Note: the PDK is modified. The flow below ran on IHP SG13G2 with a modified .lib file, in which the cells' delays, pin capacitances and power were randomly rescaled. The results are therefore not those of the original IHP SG13G2. The other PDK files (.lef, .gds, wire RC) are unchanged.

`src/rtl/instr_fetch_unit.sv`:
```
// Instruction fetch sequencer: keeps the fetch PC, issues single-beat reads
// to instruction memory, and presents each returned byte downstream with a
// valid/ready handshake. A redirect from execute reloads the PC. Any read
// already in flight when the redirect arrives is dropped.
//
// state | meaning
// IDLE  | parked, no request outstanding
// REQ   | read strobe high, address = fetch PC
// RESP  | memory data valid; capture it, or drop it if squashed
// ISSUE | instruction presented, waiting for the consumer
module instr_fetch_unit #(
  parameter int                ADDR_W   = 8,
  parameter logic [ADDR_W-1:0] RESET_PC = '0
) (
  input  logic              clk,
  input  logic              rst_n,
  input  logic              enable,
  output logic              imem_rd_en,
  output logic [ADDR_W-1:0] imem_addr,
  input  logic [7:0]        imem_rdata,
  output logic [7:0]        instruction,
  output logic [ADDR_W-1:0] instr_pc,
  output logic              instr_valid,
  input  logic              instr_ready,
  input  logic              redirect,
  input  logic [ADDR_W-1:0] redirect_target
);

  typedef enum logic [1:0] {IDLE, REQ, RESP, ISSUE} state_t;

  state_t            state, state_nxt;
  logic [ADDR_W-1:0] pc, pc_nxt;
  logic              squash, squash_nxt;
  logic              capture;

  assign imem_rd_en = (state == REQ);
  assign imem_addr  = pc;

  // State, PC and presented-instruction registers.
  always_ff @(posedge clk or negedge rst_n) begin
    if (!rst_n) begin
      state       <= IDLE;
      pc          <= RESET_PC;
      squash      <= 1'b0;
      instruction <= 8'h00;
      instr_pc    <= RESET_PC;
      instr_valid <= 1'b0;
    end else begin
      state       <= state_nxt;
      pc          <= pc_nxt;
      squash      <= squash_nxt;
      instr_valid <= (state_nxt == ISSUE);
      if (capture) begin
        instruction <= imem_rdata;
        instr_pc    <= pc;
      end
    end
  end

  // Next-state logic. A redirect overrides every other transition.
  always_comb begin
    state_nxt  = state;
    pc_nxt     = pc;
    squash_nxt = squash;
    capture    = 1'b0;
    if (redirect) begin
      pc_nxt = redirect_target;
      unique case (state)
        IDLE: ;
        REQ: begin
          squash_nxt = 1'b1;
          state_nxt  = RESP;
        end
        RESP: begin
          squash_nxt = 1'b0;
          state_nxt  = REQ;
        end
        ISSUE: state_nxt = enable ? REQ : IDLE;
        default: state_nxt = IDLE;
      endcase
    end else begin
      unique case (state)
        IDLE: if (enable) state_nxt = REQ;
        REQ:  state_nxt = RESP;
        RESP: begin
          if (squash) begin
            squash_nxt = 1'b0;
            state_nxt  = REQ;
          end else begin
            capture   = 1'b1;
            pc_nxt    = pc + ADDR_W'(1);
            state_nxt = ISSUE;
          end
        end
        ISSUE: if (instr_ready) state_nxt = enable ? REQ : IDLE;
        default: state_nxt = IDLE;
      endcase
    end
  end

endmodule

```
`config.mk`:
```
export PLATFORM = ihp-sg13g2
export DESIGN_NAME = instr_fetch_unit
export DESIGN_NICKNAME = d
export VERILOG_FILES = /design/src/rtl/instr_fetch_unit.sv
export SDC_FILE = /design/constraint.sdc
export NUM_CORES = 1
export LEC_CHECK = 0
export BUFFER_PORTS_ARGS = -buffer_cell sg13g2_buf_2
export CORE_MARGIN = 20
export CORE_UTILIZATION = 50
export DETAILED_ROUTE_END_ITERATION = 12
export GPL_TIMING_DRIVEN = 0
export LIB_FILES = /design/modified/sg13g2_stdcell_typ_1p20V_25C.lib
export PLACE_DENSITY = 0.83
export SYNTH_ARGS = -nofsm -noshare
export SYNTH_HDL_FRONTEND = slang
export SYNTH_SLANG_ARGS = --single-unit
```
`constraint.sdc`:
```
create_clock -name clk -period 1.7 [get_ports clk]
set_input_delay 0.17 -clock clk [delete_from_list [all_inputs] [get_ports clk]]
set_output_delay 0.17 -clock clk [all_outputs]
set_load 0.05 [all_outputs]
```
`ihp-sg13g2_excerpts/config.mk`:
```
# Some lines of ihp-sg13g2/config.mk
# The design's config.mk overrides what is set with ?=.
export DONT_USE_CELLS += \
sg13g2_lgcp_1 \
sg13g2_sighold \
sg13g2_slgcp_1 \
sg13g2_dfrbp_2
export CORE_MARGIN ?= 17.5
export PLACE_DENSITY ?= 0.65
export MIN_ROUTING_LAYER    ?= Metal2
export MAX_ROUTING_LAYER    ?= Metal5
```
`ihp-sg13g2_excerpts/tech.lef`:
```
# Some lines of ihp-sg13g2/lef/sg13g2_tech.lef
LAYER Metal2
  TYPE ROUTING ;
  DIRECTION VERTICAL ;
  PITCH 0.48 ;
  WIDTH 0.20 ;
END Metal2
LAYER Metal3
  TYPE ROUTING ;
  DIRECTION HORIZONTAL ;
  PITCH 0.42 ;
  WIDTH 0.20 ;
END Metal3
LAYER Metal4
  TYPE ROUTING ;
  DIRECTION VERTICAL ;
  PITCH 0.48 ;
  WIDTH 0.20 ;
END Metal4
LAYER Metal5
  TYPE ROUTING ;
  DIRECTION HORIZONTAL ;
  PITCH 0.42 ;
  WIDTH 0.20 ;
END Metal5
# Some lines of ihp-sg13g2/lef/sg13g2_stdcell.lef
SITE CoreSite
  CLASS CORE ;
  SIZE 0.48 BY 3.78 ;
END CoreSite
```
`ihp-sg13g2_excerpts/setRC.tcl`:
```
# Some lines of ihp-sg13g2/setRC.tcl
# Resistance in kohm and capacitance in pF, per um of wire. Final timing uses extracted values instead.
set_layer_rc -layer Metal2 -resistance 2.53519E-03 -capacitance 1.69121E-04
set_layer_rc -layer Metal3 -resistance 1.54329E-03 -capacitance 1.82832E-04
set_layer_rc -layer Metal4 -resistance 6.31424E-04 -capacitance 1.66454E-04
set_layer_rc -layer Metal5 -resistance 6.84051E-04 -capacitance 8.57431E-05
set_wire_rc -signal -resistance 2.07259E-03 -capacitance 1.73072E-04
set_wire_rc -clock -resistance 2.48603E-03 -capacitance 1.44812E-04
```
`ihp-sg13g2_excerpts/modified/cells.lib`:
```
/* modified .lib (not the original values) */
/* An excerpt, not the whole library; the values are the modified ones that the flow read. Cells:
   for some kinds of gate, the type with the most total area after synthesis of run 1. Some cells of
   the worst setup path after layout of run 1 are included. Some of that path's arcs have their
   delay table, with only the index points near the path's slews and loads. The other tables are
   samples, cut to their first index points. Everything else is left out. */
/* /design/modified/sg13g2_stdcell_typ_1p20V_25C.lib (modified) */
library (sg13g2_stdcell_typ_1p20V_25C) {
  delay_model : table_lookup;
  capacitive_load_unit (1,pf);
  leakage_power_unit : "1pW";
  time_unit : "1ns";
  voltage_unit : "1V";
  input_threshold_pct_fall : 50;
  input_threshold_pct_rise : 50;
  nom_voltage : 1.2;
  output_threshold_pct_fall : 50;
  output_threshold_pct_rise : 50;
  slew_lower_threshold_pct_fall : 20;
  slew_lower_threshold_pct_rise : 20;
  slew_upper_threshold_pct_fall : 80;
  slew_upper_threshold_pct_rise : 80;
  power_lut_template (POWER_7x7ds1) {
    variable_1 : input_transition_time;
    variable_2 : total_output_net_capacitance;
  }
  lu_table_template (TIMING_DELAY_7x7ds1) {
    variable_1 : input_net_transition;
    variable_2 : total_output_net_capacitance;
  }
  power_lut_template (passive_POWER_7x1ds1) {
    variable_1 : input_transition_time;
  }
  cell (sg13g2_a21o_1) {
    area : 12.7008;
    cell_leakage_power : 330.839;
    pin (X) {
      direction : "output";
      function : "((A1*A2)+B1)";
      timing () {
        related_pin : "A1";
        timing_sense : positive_unate;
        timing_type : combinational;
        cell_rise (TIMING_DELAY_7x7ds1) {
          index_1 ("0.0186, 0.0966, 0.174");
          index_2 ("0.001, 0.0234, 0.039");
          values ( \
            "0.0936917, 0.175694, 0.226749", \
            "0.135306, 0.217452, 0.268483", \
            "0.164798, 0.248247, 0.299317" \
          );
        }
      }
    }
    pin (A1) {
      direction : "input";
      capacitance : 0.00353285;
      rise_capacitance : 0.00352297;
      fall_capacitance : 0.00354275;
    }
    pin (A2) {
      direction : "input";
      capacitance : 0.00364954;
      rise_capacitance : 0.00370681;
      fall_capacitance : 0.00359226;
    }
    pin (B1) {
      direction : "input";
      capacitance : 0.00342112;
      rise_capacitance : 0.00350475;
      fall_capacitance : 0.0033375;
    }
  }
  cell (sg13g2_and2_1) {
    area : 9.072;
    cell_leakage_power : 389.436;
    pin (X) {
      direction : "output";
      function : "(A*B)";
      timing () {
        related_pin : "A";
        timing_sense : positive_unate;
        timing_type : combinational;
        cell_rise (TIMING_DELAY_7x7ds1) {
          index_1 ("0.0186, 0.0966, 0.174");
          index_2 ("0.001, 0.0234, 0.039");
          values ( \
            "0.100109, 0.203974, 0.269965", \
            "0.148716, 0.25405, 0.319927", \
            "0.180613, 0.287194, 0.353412" \
          );
        }
      }
    }
    pin (A) {
      direction : "input";
      capacitance : 0.00322905;
      rise_capacitance : 0.00323135;
      fall_capacitance : 0.00322674;
    }
    pin (B) {
      direction : "input";
      capacitance : 0.00322087;
      rise_capacitance : 0.00328866;
      fall_capacitance : 0.00315308;
    }
  }
  cell (sg13g2_buf_2) {
    area : 9.072;
    pin (X) {
      direction : "output";
      function : "A";
      timing () {
        related_pin : "A";
        timing_sense : positive_unate;
        timing_type : combinational;
        cell_fall (TIMING_DELAY_7x7ds1) {
          index_1 ("0.0966, 0.174, 0.3294");
          index_2 ("0.001, 0.0468");
          values ( \
            "0.118741, 0.195382", \
            "0.147842, 0.226807", \
            "0.188897, 0.273667" \
          );
        }
      }
    }
    pin (A) {
      direction : "input";
      capacitance : 0.00285499;
      rise_capacitance : 0.00290267;
      fall_capacitance : 0.00280732;
    }
  }
  cell (sg13g2_buf_8) {
    area : 23.5872;
    cell_leakage_power : 1108.3;
    pin (X) {
      direction : "output";
      function : "A";
    }
    pin (A) {
      direction : "input";
      capacitance : 0.0093367;
      rise_capacitance : 0.00949265;
      fall_capacitance : 0.00918076;
    }
  }
  cell (sg13g2_dfrbpq_1) {
    area : 48.9888;
    cell_leakage_power : 1143.56;
    pin (Q) {
      direction : "output";
      function : "IQ";
      timing () {
        related_pin : "CLK";
        timing_sense : non_unate;
        timing_type : rising_edge;
        cell_rise (TIMING_DELAY_7x7ds1) {
          index_1 ("0.0966, 0.174, 0.3294");
          index_2 ("0.0234, 0.039");
          values ( \
            "0.332419, 0.388012", \
            "0.36512, 0.420699", \
            "0.414309, 0.470013" \
          );
        }
      }
    }
    pin (CLK) {
      direction : "input";
      capacitance : 0.00282507;
      rise_capacitance : 0.00302874;
      fall_capacitance : 0.00258746;
      internal_power () {
        rise_power (passive_POWER_7x1ds1) {
          index_1 ("0.0186, 0.0966");
          values ( \
            "0.0086165, 0.00831519" \
          );
        }
      }
    }
    pin (D) {
      direction : "input";
      capacitance : 0.00144801;
      rise_capacitance : 0.00143772;
      fall_capacitance : 0.00145831;
    }
    pin (RESET_B) {
      direction : "input";
      capacitance : 0.00518839;
      rise_capacitance : 0.00519852;
      fall_capacitance : 0.00517995;
    }
    ff (IQ,IQN) {
      clear : "RESET_B'";
      clocked_on : "CLK";
      next_state : "D";
    }
  }
  cell (sg13g2_inv_1) {
    area : 5.4432;
    cell_leakage_power : 108.366;
    pin (Y) {
      direction : "output";
      function : "!(A)";
      timing () {
        related_pin : "A";
        timing_sense : negative_unate;
        timing_type : combinational;
        cell_rise (TIMING_DELAY_7x7ds1) {
          index_1 ("0.0186, 0.0966, 0.174");
          index_2 ("0.001, 0.0234, 0.039");
          values ( \
            "0.0191252, 0.0789541, 0.119167", \
            "0.0370451, 0.118462, 0.160278", \
            "0.0459971, 0.149758, 0.19645" \
          );
        }
      }
    }
    pin (A) {
      direction : "input";
      capacitance : 0.00329757;
      rise_capacitance : 0.00335708;
      fall_capacitance : 0.00323807;
    }
  }
  cell (sg13g2_mux2_1) {
    area : 18.144;
    cell_leakage_power : 527.165;
    pin (X) {
      direction : "output";
      function : "(!S*A0)+(S*A1)";
      timing () {
        related_pin : "A0";
        timing_sense : positive_unate;
        timing_type : combinational;
        cell_rise (TIMING_DELAY_7x7ds1) {
          index_1 ("0.0186, 0.0966");
          index_2 ("0.001, 0.0234, 0.039");
          values ( \
            "0.0863164, 0.163473, 0.211971", \
            "0.125117, 0.202637, 0.251241" \
          );
        }
      }
      internal_power () {
        related_pin : "S";
        rise_power (POWER_7x7ds1) {
          index_1 ("0.0186, 0.0966");
          index_2 ("0.001, 0.0234");
          values ( \
            "0.00916754, 0.00955194", \
            "0.00907528, 0.0094402" \
          );
        }
      }
    }
    pin (A0) {
      direction : "input";
      capacitance : 0.00283616;
      rise_capacitance : 0.00287947;
      fall_capacitance : 0.00279284;
    }
    pin (A1) {
      direction : "input";
      capacitance : 0.0029423;
      rise_capacitance : 0.00298544;
      fall_capacitance : 0.00289917;
    }
    pin (S) {
      direction : "input";
      capacitance : 0.00515132;
      rise_capacitance : 0.00519852;
      fall_capacitance : 0.00510411;
    }
  }
  cell (sg13g2_nand2_1) {
    area : 7.2576;
    cell_leakage_power : 199.052;
    pin (Y) {
      direction : "output";
      function : "!(A*B)";
    }
    pin (A) {
      direction : "input";
      capacitance : 0.00317452;
      rise_capacitance : 0.0032204;
      fall_capacitance : 0.00312864;
    }
    pin (B) {
      direction : "input";
      capacitance : 0.00327593;
      rise_capacitance : 0.00340563;
      fall_capacitance : 0.00314622;
    }
  }
  cell (sg13g2_nand4_1) {
    area : 10.8864;
    pin (Y) {
      direction : "output";
      function : "!(A*B*C*D)";
      timing () {
        related_pin : "D";
        timing_sense : negative_unate;
        timing_type : combinational;
        cell_fall (TIMING_DELAY_7x7ds1) {
          index_1 ("0.0966, 0.174, 0.3294");
          index_2 ("0.001, 0.0234");
          values ( \
            "0.165367, 0.440777", \
            "0.19228, 0.476423", \
            "0.231785, 0.538103" \
          );
        }
      }
    }
    pin (A) {
      direction : "input";
      capacitance : 0.00315813;
      rise_capacitance : 0.00319272;
      fall_capacitance : 0.00312354;
    }
    pin (B) {
      direction : "input";
      capacitance : 0.00331137;
      rise_capacitance : 0.00341768;
      fall_capacitance : 0.00320506;
    }
    pin (C) {
      direction : "input";
      capacitance : 0.00333198;
      rise_capacitance : 0.00345226;
      fall_capacitance : 0.00321169;
    }
    pin (D) {
      direction : "input";
      capacitance : 0.00329927;
      rise_capacitance : 0.0034334;
      fall_capacitance : 0.00316516;
    }
  }
  cell (sg13g2_nor3_1) {
    area : 9.072;
    cell_leakage_power : 223.448;
    pin (Y) {
      direction : "output";
      function : "!(A+B+C)";
    }
    pin (A) {
      direction : "input";
      capacitance : 0.00379383;
      rise_capacitance : 0.00374236;
      fall_capacitance : 0.00384529;
    }
    pin (B) {
      direction : "input";
      capacitance : 0.00380805;
      rise_capacitance : 0.00379594;
      fall_capacitance : 0.00382017;
    }
    pin (C) {
      direction : "input";
      capacitance : 0.00365244;
      rise_capacitance : 0.00374999;
      fall_capacitance : 0.00355489;
    }
  }
  cell (sg13g2_nor4_1) {
    area : 10.8864;
    pin (Y) {
      direction : "output";
      function : "!(A+B+C+D)";
      timing () {
        related_pin : "C";
        timing_sense : negative_unate;
        timing_type : combinational;
        cell_rise (TIMING_DELAY_7x7ds1) {
          index_1 ("0.0186, 0.0966, 0.174");
          index_2 ("0.001, 0.0234, 0.039");
          values ( \
            "0.105442, 0.393712, 0.591689", \
            "0.131291, 0.421618, 0.620281", \
            "0.149631, 0.448057, 0.646875" \
          );
        }
      }
    }
    pin (A) {
      direction : "input";
      capacitance : 0.0037633;
      rise_capacitance : 0.00372002;
      fall_capacitance : 0.00380657;
    }
    pin (B) {
      direction : "input";
      capacitance : 0.00378378;
      rise_capacitance : 0.00377228;
      fall_capacitance : 0.00379527;
    }
    pin (C) {
      direction : "input";
      capacitance : 0.00374514;
      rise_capacitance : 0.00376257;
      fall_capacitance : 0.00372768;
    }
    pin (D) {
      direction : "input";
      capacitance : 0.00356906;
      rise_capacitance : 0.00368482;
      fall_capacitance : 0.00345332;
    }
  }
  cell (sg13g2_o21ai_1) {
    area : 9.072;
    cell_leakage_power : 254.546;
    pin (Y) {
      direction : "output";
      function : "!((A1+A2)*B1)";
      timing () {
        related_pin : "A2";
        timing_sense : negative_unate;
        timing_type : combinational;
        cell_rise (TIMING_DELAY_7x7ds1) {
          index_1 ("0.0186, 0.0966");
          index_2 ("0.001, 0.0234");
          values ( \
            "0.102931, 0.380801", \
            "0.154699, 0.443506" \
          );
        }
      }
      internal_power () {
        related_pin : "B1";
        rise_power (POWER_7x7ds1) {
          index_1 ("0.0186, 0.0966, 0.174");
          index_2 ("0.001, 0.0234, 0.039");
          values ( \
            "0.00148448, 0.00193465, 0.00192797", \
            "0.00135005, 0.00172776, 0.00176192", \
            "0.00148002, 0.00160096, 0.00172048" \
          );
        }
      }
    }
    pin (A1) {
      direction : "input";
      capacitance : 0.00445045;
      rise_capacitance : 0.00457272;
      fall_capacitance : 0.00432817;
    }
    pin (A2) {
      direction : "input";
      capacitance : 0.00440959;
      rise_capacitance : 0.00465635;
      fall_capacitance : 0.00416283;
    }
    pin (B1) {
      direction : "input";
      capacitance : 0.00423671;
      rise_capacitance : 0.0043555;
      fall_capacitance : 0.00411792;
    }
  }
  cell (sg13g2_xnor2_1) {
    area : 14.5152;
    cell_leakage_power : 356.424;
    pin (Y) {
      direction : "output";
      function : "!(A^B)";
      timing () {
        related_pin : "B";
        timing_sense : non_unate;
        timing_type : combinational;
        cell_fall (TIMING_DELAY_7x7ds1) {
          index_1 ("0.174, 0.3294");
          index_2 ("0.001, 0.0234");
          values ( \
            "0.125818, 0.30907", \
            "0.15659, 0.386604" \
          );
        }
      }
    }
    pin (A) {
      direction : "input";
      capacitance : 0.00697102;
      rise_capacitance : 0.00701218;
      fall_capacitance : 0.00692986;
    }
    pin (B) {
      direction : "input";
      capacitance : 0.0063095;
      rise_capacitance : 0.00633592;
      fall_capacitance : 0.00628309;
    }
  }
}
```
The following results are with the modified .lib, not the original.
; ---- Word level (Yosys, flattened, before mapping)
; Cells that the tools add are included.
[totals]
register_bits = 28
in_bits = 21
n_memories = 0
rom_bits = 0
out_inout_bits = 26
latch_bits = 0
ramBits = 0
word_cells = 33
[classes]
n_lt_le_gt_ge = 0
n_eq_ne = 5
mux = 16
n_div = 0
n_addsub = 1
n_shift = 0
n_bitwise = 0
multipliers = 0
reduce_logical = 5
[ops]
columns = cell, count
row1 = $mux 8, 3
row2 = $add 8x1->8 const B, 1
row3 = $mux 2, 4
row4 = $pmux 2 s4, 1
row5 = $eq 2x2->1 const B, 3
row6 = $mux 1, 6
row7 = $pmux 2 s3, 1
row8 = $reduce_and 2->1, 2
row9 = $reduce_bool 2->1, 2
row10 = $eq 2x1->1 const B, 1
row11 = $logic_not 2->1, 1
row12 = $ne 2x2->1 const B, 1
row13 = $pmux 1 s2, 1

; ---- Depth between registers and ports, before layout
; Gate-level depths: netlist of run 1.
[logic_depth]
word_depth = 5
depth_mapped = 5
mapped_depth_nobuf = 4

; ---- Worst setup path after synthesis of run 1
; No wires, ideal clock.
[synth_path]
path_kind = flip-flop to flip-flop
start = register pc[0] (netlist: imem_addr[0])
end = register pc[6] (netlist: imem_addr[6])
n_path_buf = 0
setup_ns = 0.185
period_less_slack_ns = 1.606
setup_slack_ns = 0.094
t_required_ns = 1.515
arrival_ns = 1.421
stages_incl_launch_ff = 5
cell_sequence = dfrbpq_1 > nand4_1 > nor4_1 > xnor2_1 > o21ai_1
[synth_via]
elab_chain_cells = 4
[synth_lines]
columns = element, line_no
row1 = "start, declared", 32  ; logic [ADDR_W-1:0] pc, pc_nxt;
row2 = "start signal, assigned", 50  ; pc <= pc_nxt;
row3 = $add 8x1->8, 91  ; pc_nxt = pc + ADDR_W'(1);
row4 = $mux 8, 86  ; if (squash) begin
row5 = $mux 8, 82  ; unique case (state)
row6 = $mux 8, 66  ; if (redirect) begin
; Every way passes these cells. The select of a mux whose other input is x is not followed.
; A chain may end at the register's enable or synchronous reset.

; ---- Worst setup path after layout of run 1
[layout_path]
start = register pc[0] (netlist: imem_addr[0])
end = register pc[7] (netlist: imem_addr[7])
; Same word-level chain as after synthesis.

; ---- The excerpt's cells in the synthesized netlist of run 1
[synth_cells_by_type]
columns = lib_cell, count, total_area_um2
row1 = dfrbpq_1, 28, 1371.7
row2 = mux2_1, 16, 290.3
row3 = o21ai_1, 13, 117.9
row4 = xnor2_1, 8, 116.1
row5 = nand2_1, 12, 87.1
row6 = nor3_1, 4, 36.3
row7 = nor4_1, 3, 32.7
row8 = buf_8, 1, 23.6
row9 = inv_1, 4, 21.8
row10 = a21o_1, 1, 12.7
row11 = nand4_1, 1, 10.9
row12 = and2_1, 1, 9.1
row13 = buf_2, 1, 9.1
row14 = other types (7), 11, 105.2
row15 = total, 104, 2244.4

; ---- Slew, load and delay along the final worst setup path of run 1
; Extracted parasitics: loads include the wires, and delays are computed at the effective capacitance, not at the whole load.
[layout_launch]
path_kind = flip-flop to flip-flop
launch_clock_arrival_ns = 0.2571
[layout_arcs]
columns = lib_cell, arc, edge_in_out, wire_delay_in_ns, input_slew_ns, output_load_pF, cell_delay_ns, t_out_ns
row1 = dfrbpq_1, CLK to Q, rise to rise, 0.0000, 0.0969, 0.0377, 0.3832, 0.6404
row2 = nand4_1, D to Y, rise to fall, 0.0005, 0.2022, 0.0063, 0.2674, 0.9083
row3 = buf_2, A to X, fall to fall, 0.0001, 0.1809, 0.0154, 0.1746, 1.0829
row4 = nor4_1, C to Y, fall to rise, 0.0001, 0.0497, 0.0071, 0.1946, 1.2776
row5 = xnor2_1, B to Y, rise to fall, 0.0000, 0.2095, 0.0055, 0.1720, 1.4496
row6 = o21ai_1, A2 to Y, fall to rise, 0.0000, 0.0940, 0.0067, 0.2262, 1.6759
[layout_capture]
arrival_ns = 1.6760
t_required_ns = 1.7446
setup_slack_ns = 0.0686

The following results are with the modified .lib, not the original.
==> parameters.txt, run 1 <==
Parameter                              Value

Critical path
  Worst Reg2Reg Path Length in Cells    5
  Maximum fanout along the worst path    7
  Register-to-register setup slack    0.07 ns
  Slowest cell on the critical path    sg13g2_dfrbpq_1
  Longest individual stage delay on the worst path    0.38 ns
  Origin of the worst setup path    imem_addr[0]$_DFFE_PN0P_
  Endpoint required time on the critical path    1.74 ns
  Type of element capturing the critical path    flop
  FF-to-FF End    imem_addr[7]$_DFFE_PN0P_
  Critical setup path kind    flop to flop
  Combined buffer and inverter count along the critical path    1
  Data arrival, critical path    1.68 ns
  Top cell family by delay on the critical path    simple AND/OR/NAND/NOR gates
  Cell Chain, Critical Path    nand4_1 -> buf_2 -> nor4_1 -> xnor2_1 -> o21ai_1
  R2R Path Start    imem_addr[0]$_DFFE_PN0P_
  Crit start category    flop

Clock tree
  CTS Hold Bufs    0
  Number of buffers created by CTS    5
  CTS H-Tree Depth    2
  Clock tree from TritonCTS    built
  Clock network latency to the later pin of the worst-skew pair    0.26 ns
  Root buf cell    sg13g2_buf_2
  Max clock buf depth    2
  Sinks on the clock net    28
  CTS clock-pin slew for the worst setup and hold paths    0.10 ns

Global route
  Residual overflow from global routing    0
  Vias in the first global route    1,059
  Wire length of the first global-routing pass    6.87 mm
  Number of antenna violations at the first check in global routing    0
  Largest net degree at the start of global routing    9
  Gr usage total    0.0564

Layout
  Net count reported at finish    189
  Utilization after layout    0.652
  Proportion of layout cells with a drive suffix above 1    0.361
  Area growth from synthesis to layout    24.6%
  Number of diodes added for antenna fixing    0

Placed design
  GPL Wtd Cong    0.553
  Total of buffers placed on input and output ports    46
  Dpl hpwl    3.65 mm

Detailed routing
  Pre-antenna DRT Iters    4
  Number of DRC violations after detailed routing    0
  Number of DRC violations after detailed-routing iteration 0    50
  Metal3 layer wire length in the routed design    1.87 mm
  Detail Route Antenna Nets    0
  Overall via count from detail_route    944
  Routed WL per cell    26.5 microns
  Final wirelength    4.39 mm
  Metal4 routed WL    38 microns
  Avg Vias per Cell    5.69
  Post-route Metal2 wirelength    2.49 mm

Synth
  Yosys warning count    1
  Xor-xnor portion of the synthesized cell area    0.0517
  Number of instances in the synthesized netlist    104
  Share of the synthesized area in the top cell type    0.611
  Cells taking the most area after synthesis    sg13g2_dfrbpq_1, sg13g2_mux2_1, sg13g2_o21ai_1
  Cell type with the highest aggregate area in the netlist    sg13g2_dfrbpq_1
  Synth Cell Area    2240 sq um
  Post-synthesis compound-gate area fraction    0.0582
  Count of cell types in the netlist    20
  Most frequent cells after synthesis    sg13g2_dfrbpq_1, sg13g2_mux2_1, sg13g2_o21ai_1
  Top FF cell, synth    sg13g2_dfrbpq_1
  Most common cell in the netlist    sg13g2_dfrbpq_1
  Multiplexer fraction of the synthesized cell area    0.129
  Sequential cell area fraction in the yosys report    0.611
  Post-synthesis average cell area    21.6 sq um
  #FFs+latches synth    28
  Mapped Nets    125
  Largest family of logic cells by synthesized area    multiplexers
  Basic-gate share of the synthesized area counting and, or, nand and nor cells    0.112

STA
  Time the final worst path needs with I/O delays and setup    1.63 ns
  Slew @ Worst Pin    0.282 ns
  Setup repair after global routing missed its margin    false
  Number of max-slew violations in the final report    0
  Final-report setup violation count    0
  Number of max-fanout violations in the final report    0
  Total count of hold-check failures in the final report    0
  Maximum achievable frequency    613 MHz
  Headroom to the max-slew limit    0.887
  Final critical-path share of the clock period    0.960
  Max Clock Skew    0.0104 ns
  Final hold slack    0.134 ns

Floorplanning
  I/O Pins    47
  Total die area    11,400 sq um
  Number of core rows    17
  Core area    4290 sq um
  Chip width    107 microns
  Vertical die dimension    107 microns
  Taps Inserted    0
  Initial standard-cell utilization of the core    0.523

Job
  Max-Cap Viols    0

Power and ir drop
  Power density normalized to cell area    730 nW/um^2
  Highest ir drop seen on vdd    2.50 mV
  P_leak    229 nW

Worst hold path
  End point of the worst hold path    instruction[4]$_DFFE_PN0P_
  Cell depth of the worst min-delay path    2
  Path category of the worst min-delay check    input port to flop
  Start point of the worst hold path    imem_rdata[4]

Outcome
  Outcome    completed
-- how the worst max path moves through the flow --
stage | slack [ns] | cells after the start | to
finish | 0.07 | 5 | imem_addr[7]$_DFFE_PN0P_
CTS | 0.02 | 7 | instr_pc[1]$_DFFE_PN0P_
detailed placement | -0.36 | 7 | instr_pc[7]$_DFFE_PN0P_
global placement | 0.18 | 5 | instruction[7]$_DFFE_PN0P_
floorplan | 0.09 | 4 | imem_addr[6]$_DFFE_PN0P_
global route | 0.01 | 7 | instr_pc[1]$_DFFE_PN0P_
-- cell usage in the layout, fill, tap and decap left out, drive strengths merged --
master  count
nand4       1
xnor2       8
nor2b       2
nand2b      2
nand3       1
o21ai      13
nand2      12
mux2       16
nor4        3
buf        67
nor2        2
nor3        5
inv         4
a21o        1
dfrbpq     28
and2        1
-- repair_timing --
action                     CTS  global route
pin swaps                    1             1
setup buffers                1             1
gates resized for setup      3             1
setup endpoints to repair   11            12
-- logic make-up (layout without fill, tap and decap cells) --
logic type             Yosys count  count (layout)
AND/OR/NAND/NOR                 29              29
flip-flops                      28              28
multiplexers                    16              16
AO/OA/AOI/OAI                   14              14
buffers and inverters            9              71
XOR/XNOR                         8               8
-- registers in the layout, indices dropped and copies added (netlist names) --
register	count
imem_addr	8
instr_pc	8
instr_valid	1
instruction	8
squash	1
state	2
-- metal layers --
| layer | vias up | GRT usage | share of wire |
|---|---|---|---|
| Metal1 | 502 | - | - |
| Metal2 | 430 | 0.147 | 0.57 |
| Metal3 | 12 | 0.0862 | 0.42 |
| Metal4 | 0 | 0 | 0.0086 |
| Metal5 | - | 0 | 0 |
-- cell type report --
cell class	count	area [sq um]
Inverter	4	21.8
Fill cell	215	1490
Buffer	5	61.7
Multi-Input combinational cell	67	789
Clock buffer	5	45.4
Timing Repair Buffer	57	504
Sequential cell	28	1370
-- stage by stage --
step                setup TNS [ns]  power, mW  setup slack, ns  area [sq um]  std cells
floorplan                        0       1.66           0.0939          2240        104
detailed placement           -2.89       1.90           -0.356          2730        159
CTS                              0       2.06           0.0170          2790        165
finish                           0       2.04           0.0686          2800        166
global route                     0       2.14           0.0117          2800        166
global placement                 0       1.86            0.184          2660        150
-- report_power, final --
group          internal, mW  switching, mW  total [mW]
logic                 0.240          0.577       0.818
clock network        0.0390          0.123       0.162
registers             0.949          0.112        1.06
Power figures use the tool's default switching activity.
==> inputs of run 2 (changes only) <==
CORE_ASPECT_RATIO = 1.25   (was unset)
CORE_UTILIZATION = 45   (was 50)
PLACE_DENSITY = 0.79   (was 0.83)
clock period = 1.4 ns   (was 1.7 ns; I/O delays follow)
The following results are with the modified .lib, not the original.
==> parameters.txt, run 2 (synthesis gave the netlist of run 1 again) <==
Parameter                              Value

STA
  Final-report setup violation count    11 (+11)
  Final hold slack    0.109 ns (-0.0252 ns)
  Max Clock Skew    0.00636 ns (-0.00400 ns)
  Total count of hold-check failures in the final report    0 (unchanged)
  Slew @ Worst Pin    0.303 ns (+0.0211 ns)
  Final critical-path share of the clock period    1.03 (+0.0734)
  Number of max-slew violations in the final report    0 (unchanged)
  Setup repair after global routing missed its margin    true
  Number of max-fanout violations in the final report    0 (unchanged)
  Time the final worst path needs with I/O delays and setup    1.45 ns (-0.185 ns)
  Headroom to the max-slew limit    0.879 (-0.00840)
  Maximum achievable frequency    691 MHz (+13%)
  Final setup margin    -0.0462 ns (-0.115 ns)

Job
  Max-Cap Viols    0 (unchanged)

Placed design
  Total of buffers placed on input and output ports    46 (unchanged)
  Area of placed instances    2740 sq um (+0.60%)
  GPL Wtd Cong    0.512 (-7.4%)
  Dpl hpwl    3.65 mm (about the same)

Global route
  Grt Metal3 use    0.0758 (-0.0104)
  Vias in the first global route    1,016 (-4.1%)
  Residual overflow from global routing    0 (unchanged)
  Global routing Metal4 resource utilization    0 (unchanged)
  Wire length of the first global-routing pass    7.06 mm (+2.7%)
  Global-route layer with the greatest usage    Metal2
  Largest net degree at the start of global routing    9 (unchanged)
  Number of antenna violations at the first check in global routing    0 (unchanged)
  Metal2 usage in global routing    0.158 (+0.0101)
  Gr usage total    0.0554 (-0.00109)

Layout
  Register Area    1390 sq um (+0.92%)
  Net count reported at finish    205 (+8.5%)
  Area growth from synthesis to layout    39.1%
  Total area of multi-input combinational cells    829 sq um (+5.1%)
  Number of diodes added for antenna fixing    0 (unchanged)
  Final Cell Area    3120 sq um (+12%)
  Leading cell types in the layout, fill and taps excluded    sg13g2_buf_2, sg13g2_buf_1, sg13g2_dfrbpq_1
  Utilization after layout    0.657 (+0.00473)
  Fill cell total of the finished layout    220 (+2.3%)
  Proportion of layout cells with a drive suffix above 1    0.389 (+0.0277)
  Most common cell after layout, fill and taps aside    sg13g2_buf_2

Critical path
  Type of element capturing the critical path    flop
  Top cell family by delay on the critical path    buffers and inverters
  Longest individual stage delay on the worst path    0.26 ns (-0.12 ns)
  Worst Reg2Reg Path Length in Cells    7 (+2)
  Data arrival, critical path    1.55 ns (-0.13 ns)
  Endpoint required time on the critical path    1.50 ns (-0.24 ns)
  R2R Path Start    state[0]$_DFF_PN0_
  Slowest cell on the critical path    sg13g2_dfrbpq_2
  Combined buffer and inverter count along the critical path    4 (+3)
  Critical setup path kind    flop to flop
  Crit start category    flop
  Maximum fanout along the worst path    8 (+1)
  Register-to-register setup slack    -0.05 ns (-0.11 ns)
  FF-to-FF End    instr_pc[0]$_DFFE_PN0P_
  Cell Chain, Critical Path    nand2b_1 -> buf_4 -> buf_16 -> nor3_2 -> buf_8 -> buf_1 -> mux2_1

Clock tree
  Clock network latency to the later pin of the worst-skew pair    0.25 ns (about the same)
  Root buf cell    sg13g2_buf_4
  CTS H-Tree Depth    2 (unchanged)
  Max clock buf depth    2 (unchanged)
  CTS Hold Bufs    0 (unchanged)
  Clock tree from TritonCTS    built
  Number of buffers created by CTS    5 (unchanged)
  CTS clock-pin slew for the worst setup and hold paths    0.07 ns (-0.03 ns)
  Sinks on the clock net    28 (unchanged)

Floorplanning
  Chip width    103 microns (-3.6%)
  Initial standard-cell utilization of the core    0.472 (-0.0513)
  Total die area    12,300 sq um (+7.2%)
  I/O Pins    47 (unchanged)
  Vertical die dimension    119 microns (+11%)
  Taps Inserted    0 (unchanged)
  Number of core rows    20 (+3)
  Core area    4750 sq um (+11%)

Outcome
  Outcome    finished with violations
  Violations in the final reports    setup timing

Detailed routing
  Number of DRC violations after detailed routing    0 (unchanged)
  Final wirelength    4.99 mm (+14%)
  Overall via count from detail_route    1,029 (+9.0%)
  Avg Vias per Cell    5.56 (-2.2%)
  Detail Route Antenna Nets    0 (unchanged)
  Routed WL per cell    27.0 microns (+1.9%)
  Pre-antenna DRT Iters    4 (unchanged)
  Number of DRC violations after detailed-routing iteration 0    83 (+66%)

Power and ir drop
  Total chip power    2.71 mW (+33%)
  Highest ir drop seen on vdd    4.20 mV (+68%)
  P_leak    261 nW (+14%)
  Power density normalized to cell area    867 nW/um^2 (+19%)

Worst hold path
  Cell depth of the worst min-delay path    2 (unchanged)
  Path category of the worst min-delay check    input port to flop
  Start point of the worst hold path    imem_rdata[3]
  End point of the worst hold path    instruction[3]$_DFFE_PN0P_
-- run 2: cell types whose count changed in the layout (fill, tap and decap cells not counted), moves of 3 or more --
cell | previous run | this run
sg13g2_buf_1 | 9 | 27
sg13g2_nor4_1 | 3 | 0
sg13g2_buf_4 | 1 | 7
sg13g2_dfrbpq_2 | 1 | 8
sg13g2_buf_2 | 56 | 47
sg13g2_dfrbpq_1 | 27 | 20
sg13g2_nor4_2 | 0 | 3
-- run 2: worst max-delay path by stage --
stage | start | to | slack [ns] | depth (start not counted)
detailed placement | state[1]$_DFF_PN0_ | instr_pc[6]$_DFFE_PN0P_ | -0.71 | 7
floorplan | imem_addr[0]$_DFFE_PN0P_ | imem_addr[6]$_DFFE_PN0P_ | -0.04 | 4
global route | state[0]$_DFF_PN0_ | instr_pc[0]$_DFFE_PN0P_ | -0.09 | 7
CTS | squash$_DFFE_PN0P_ | imem_addr[6]$_DFFE_PN0P_ | 0.006 | 7
global placement | state[1]$_DFF_PN0_ | instruction[7]$_DFFE_PN0P_ | -0.12 | 5
finish | state[0]$_DFF_PN0_ | instr_pc[0]$_DFFE_PN0P_ | -0.05 | 7
-- run 2: what timing repair did --
action	in CTS	in global routing
gates resized for setup	17	4
setup buffers	6	13
pin swaps	3	3
setup endpoints to repair	25	15
-- run 2: report_power, final --
part | internal, mW | switching (mW)
Clock | 0.103 | 0.172
Sequential | 1.17 | 0.116
Combinational | 0.363 | 0.786
-- run 2: through the flow --
stage / setup TNS, ns / instances / setup slack, ns
floorplan: -0.0816 / 104 / -0.0413
global placement: -1.28 / 150 / -0.123
detailed placement: -9.11 / 160 / -0.711
CTS: 0 / 173 / 0.00642
global route: -0.683 / 185 / -0.0949
finish: -0.216 / 185 / -0.0462
-- run 2: layer usage --
metal / share of wire / up-vias / wire [microns]
Metal3: 0.38 / 18 / 1900
Metal2: 0.61 / 468 / 3030
Metal5: 0 / - / 0
Metal1: - / 543 / -
Metal4: 0.012 / 0 / 61
-- run 2: area by class of cell --
type,instances,area share
Sequential cell,28,0.444
Timing Repair Buffer,74,0.236
Inverter,4,0.00697
Buffer,4,0.0169
Clock buffer,8,0.0302
Multi-Input combinational cell,67,0.266
-- run 2: worst register-to-register path, stage by stage (launching register included) --
cell and delay [ns]:
sg13g2_dfrbpq_2 0.26, sg13g2_nand2b_1 0.16, sg13g2_buf_4 0.14, sg13g2_buf_16 0.10, sg13g2_nor3_2 0.18, sg13g2_buf_8 0.17, sg13g2_buf_1 0.10, sg13g2_mux2_1 0.19
==> inputs of run 3 (changes only) <==
ABC_AREA = 1   (was unset)
PLACE_DENSITY = 0.78   (was 0.79)
The following results are with the modified .lib, not the original.
==> parameters.txt, run 3 <==
Parameter                              Value

Global route
  Residual overflow from global routing    0 (unchanged)
  Largest net degree at the start of global routing    9 (unchanged)
  Number of antenna violations at the first check in global routing    0 (unchanged)
  Gr usage total    0.0545 (-0.000817)
  Wire length of the first global-routing pass    7.18 mm (+1.7%)
  Vias in the first global route    1,082 (+6.5%)

Power and ir drop
  Share of total power in combinational logic    0.405 (-0.019)
  Internal Power    1.55 mW (-4.9%)
  Highest ir drop seen on vdd    4.26 mV (+1.4%)
  Sw Ratio    0.418 (+0.0210)
  Total chip power    2.67 mW (-1.5%)
  Proportion of power drawn by flip-flops and latches    0.494 (+0.020)
  P_leak    273 nW (+4.6%)
  Switch Pwr    1.11 mW (+3.7%)
  Power density normalized to cell area    916 nW/um^2 (+5.6%)
  Clock share of power    0.101 (about the same)

Critical path
  Origin of the worst setup path    imem_addr[2]$_DFFE_PN0P_
  Data arrival, critical path    1.42 ns (-0.13 ns)
  Worst Reg2Reg Path Length in Cells    7 (unchanged)
  Worst setup endpoint    imem_addr[7]$_DFFE_PN0P_
  FF-to-FF End    imem_addr[7]$_DFFE_PN0P_
  Endpoint required time on the critical path    1.50 ns (about the same)
  Maximum fanout along the worst path    4 (-4)
  R2R Path Start    imem_addr[2]$_DFFE_PN0P_
  Register-to-register setup slack    0.08 ns (+0.13 ns)
  Crit start category    flop
  Critical setup path kind    flop to flop
  Type of element capturing the critical path    flop

Synth
  Number of instances in the synthesized netlist    128 (+23%)
  Cell type with the highest aggregate area in the netlist    sg13g2_dfrbpq_1
  Sequential cell area fraction in the yosys report    0.596 (-0.0149)
  Most common cell in the netlist    sg13g2_dfrbpq_1
  Top FF cell, synth    sg13g2_dfrbpq_1
  #FFs+latches synth    28 (unchanged)
  Count of cell types in the netlist    21 (+5.0%)
  Post-synthesis average cell area    18.0 sq um (-17%)
  Share of the synthesized area in the top cell type    0.596 (-0.0149)
  Mapped Nets    149 (+19%)
  Cells taking the most area after synthesis    sg13g2_dfrbpq_1, sg13g2_mux2_1, sg13g2_nor2_1
  Most frequent cells after synthesis    sg13g2_dfrbpq_1, sg13g2_inv_1, sg13g2_nor2_1
  Yosys warning count    1 (unchanged)
  Synth Cell Area    2300 sq um (+2.5%)

Detailed routing
  Metal4 routed WL    83 microns (+36%)
  Routed WL per cell    24.8 microns (-8.0%)
  Pre-antenna DRT Iters    4 (unchanged)
  Metal3 layer wire length in the routed design    2.21 mm (+16%)
  Number of DRC violations after detailed-routing iteration 0    68 (-18%)
  Number of DRC violations after detailed routing    0 (unchanged)
  Detail Route Antenna Nets    0 (unchanged)
  Post-route Metal2 wirelength    2.45 mm (-19%)
  Avg Vias per Cell    5.54 (-0.41%)
  Overall via count from detail_route    1,058 (+2.8%)
  Final wirelength    4.74 mm (-5.0%)

STA
  Final critical-path share of the clock period    0.943 (-0.0900)
  Slew @ Worst Pin    0.324 ns (+0.0210 ns)
  Total count of hold-check failures in the final report    0 (unchanged)
  Final-report setup violation count    0 (-11)
  Final setup margin    0.0798 ns (+0.126 ns)
  Number of max-fanout violations in the final report    0 (unchanged)
  Headroom to the max-slew limit    0.871 (-0.00839)
  Time the final worst path needs with I/O delays and setup    1.32 ns (-0.126 ns)
  Aggregate negative setup slack    0 ns (+0.216 ns)
  Number of max-slew violations in the final report    0 (unchanged)
  Max Clock Skew    0.00969 ns (+0.00333 ns)
  Maximum achievable frequency    757 MHz (+9.5%)

Layout
  Most common cell after layout, fill and taps aside    sg13g2_buf_2
  Leading cell types in the layout, fill and taps excluded    sg13g2_buf_2, sg13g2_dfrbpq_1, sg13g2_inv_1
  Net count reported at finish    212 (+3.4%)
  Final Cell Area    2910 sq um (-6.7%)
  Proportion of layout cells with a drive suffix above 1    0.361 (-0.0279)
  Area growth from synthesis to layout    26.6%
  Number of diodes added for antenna fixing    0 (unchanged)
  Number of standard cells in the final layout excluding fillers    191 (+3.2%)

Clock tree
  CTS H-Tree Depth    2 (unchanged)
  CTS Hold Bufs    0 (unchanged)
  Root buf cell    sg13g2_buf_4
  Number of buffers created by CTS    5 (unchanged)
  Max clock buf depth    2 (unchanged)
  Clock network latency to the later pin of the worst-skew pair    0.25 ns (about the same)
  CTS clock-pin slew for the worst setup and hold paths    0.07 ns (about the same)
  Clock tree from TritonCTS    built
  Sinks on the clock net    28 (unchanged)

Worst hold path
  Path category of the worst min-delay check    input port to flop

Floorplanning
  Vertical die dimension    120 microns (+0.82%)
  Initial standard-cell utilization of the core    0.480 (+0.00817)
  Core area    4790 sq um (+0.76%)
  Taps Inserted    0 (unchanged)
  I/O Pins    47 (unchanged)
  Total die area    12,500 sq um (+1.6%)
  Chip width    104 microns (+0.77%)
  Number of core rows    20 (unchanged)

Job
  Max-Cap Viols    0 (unchanged)

Placed design
  Area of placed instances    2780 sq um (+1.3%)
  Inst Count DP    182 (+14%)
  Total of buffers placed on input and output ports    46 (unchanged)
  Dpl hpwl    3.94 mm (+7.9%)
  GPL Wtd Cong    0.551 (+7.6%)
  Worst slack at placement    -0.0681 ns (+0.643 ns)

Outcome
  Outcome    completed
## run 3: per-layer routing
metal / track usage / share of wire
Metal2: 0.143 / 0.52
Metal3: 0.0836 / 0.47
Metal4: 0 / 0.018
Metal5: 0 / 0
## run 3: kinds of logic (layout without fill, tap and decap cells)
group                     count (synthesis)  in the layout  share of synthesized area
DFF                                      28             28                      0.596
muxes                                     9              9                     0.0710
AOI/OAI and AO/OA                        19             19                     0.0835
buffers and inverters                    26             89                     0.0702
and+or+nand+nor                          45             45                      0.173
xor gates and xnor gates                  1              1                    0.00631
## run 3: cell type report
class | count | area, sq um
fillers | 270 | 1880
flip-flops and latches | 28 | 1380
multi-input cells | 74 | 771
repair buffers | 56 | 515
inverters | 23 | 129
clock buffers | 7 | 87.1
plain buffers | 3 | 32.7
## run 3: worst min-delay path by stage
stage	cells past startpoint	end	from	slack (ns)
finish	2	instruction[2]$_DFFE_PN0P_	imem_rdata[2]	0.12
global route	2	instruction[4]$_DFFE_PN0P_	imem_rdata[4]	0.11
CTS	2	instruction[6]$_DFFE_PN0P_	imem_rdata[6]	0.12
detailed placement	2	instr_pc[7]$_DFFE_PN0P_	instr_pc[7]$_DFFE_PN0P_	0.37
global placement	2	instr_pc[0]$_DFFE_PN0P_	instr_pc[0]$_DFFE_PN0P_	0.35
floorplan	0	imem_addr[2]$_DFFE_PN0P_	rst_n	0.26
## run 3: what timing repair did
item | 4_1_cts | 5_1_grt
resized for setup | 3 | 5
setup buffers | 0 | 2
setup endpoints to repair | 10 | 16
pin swaps | 0 | 1
## run 3: critical path, cell delays in order, from the launching register on
cell and delay [ns]:
sg13g2_dfrbpq_1 0.31, sg13g2_inv_1 0.12, sg13g2_nor3_2 0.19, sg13g2_nand2_2 0.16
sg13g2_nor3_2 0.16, sg13g2_nor2_1 0.07, sg13g2_nor2b_1 0.08, sg13g2_nand2_1 0.08
## run 3: metrics by stage
step | util | hold slack (ns)
5_1_grt | 0.608 | 0.108
6_report | 0.608 | 0.125
4_1_cts | 0.600 | 0.118
3_5_place_dp | 0.580 | 0.368
2_1_floorplan | - | 0.264
3_3_place_gp | 0.568 | 0.351
## run 3: power groups by stage
| stage | registers (mW) | clock network (mW) | logic [mW] |
|---|---|---|---|
| after floorplan | 1.78 | 0 | 0.317 |
| after global placement | 1.32 | 0 | 1.05 |
| after detailed placement | 1.33 | 0 | 1.08 |
| after CTS | 1.32 | 0.277 | 1.09 |
| after global routing | 1.34 | 0.301 | 1.15 |
| final | 1.32 | 0.269 | 1.08 |
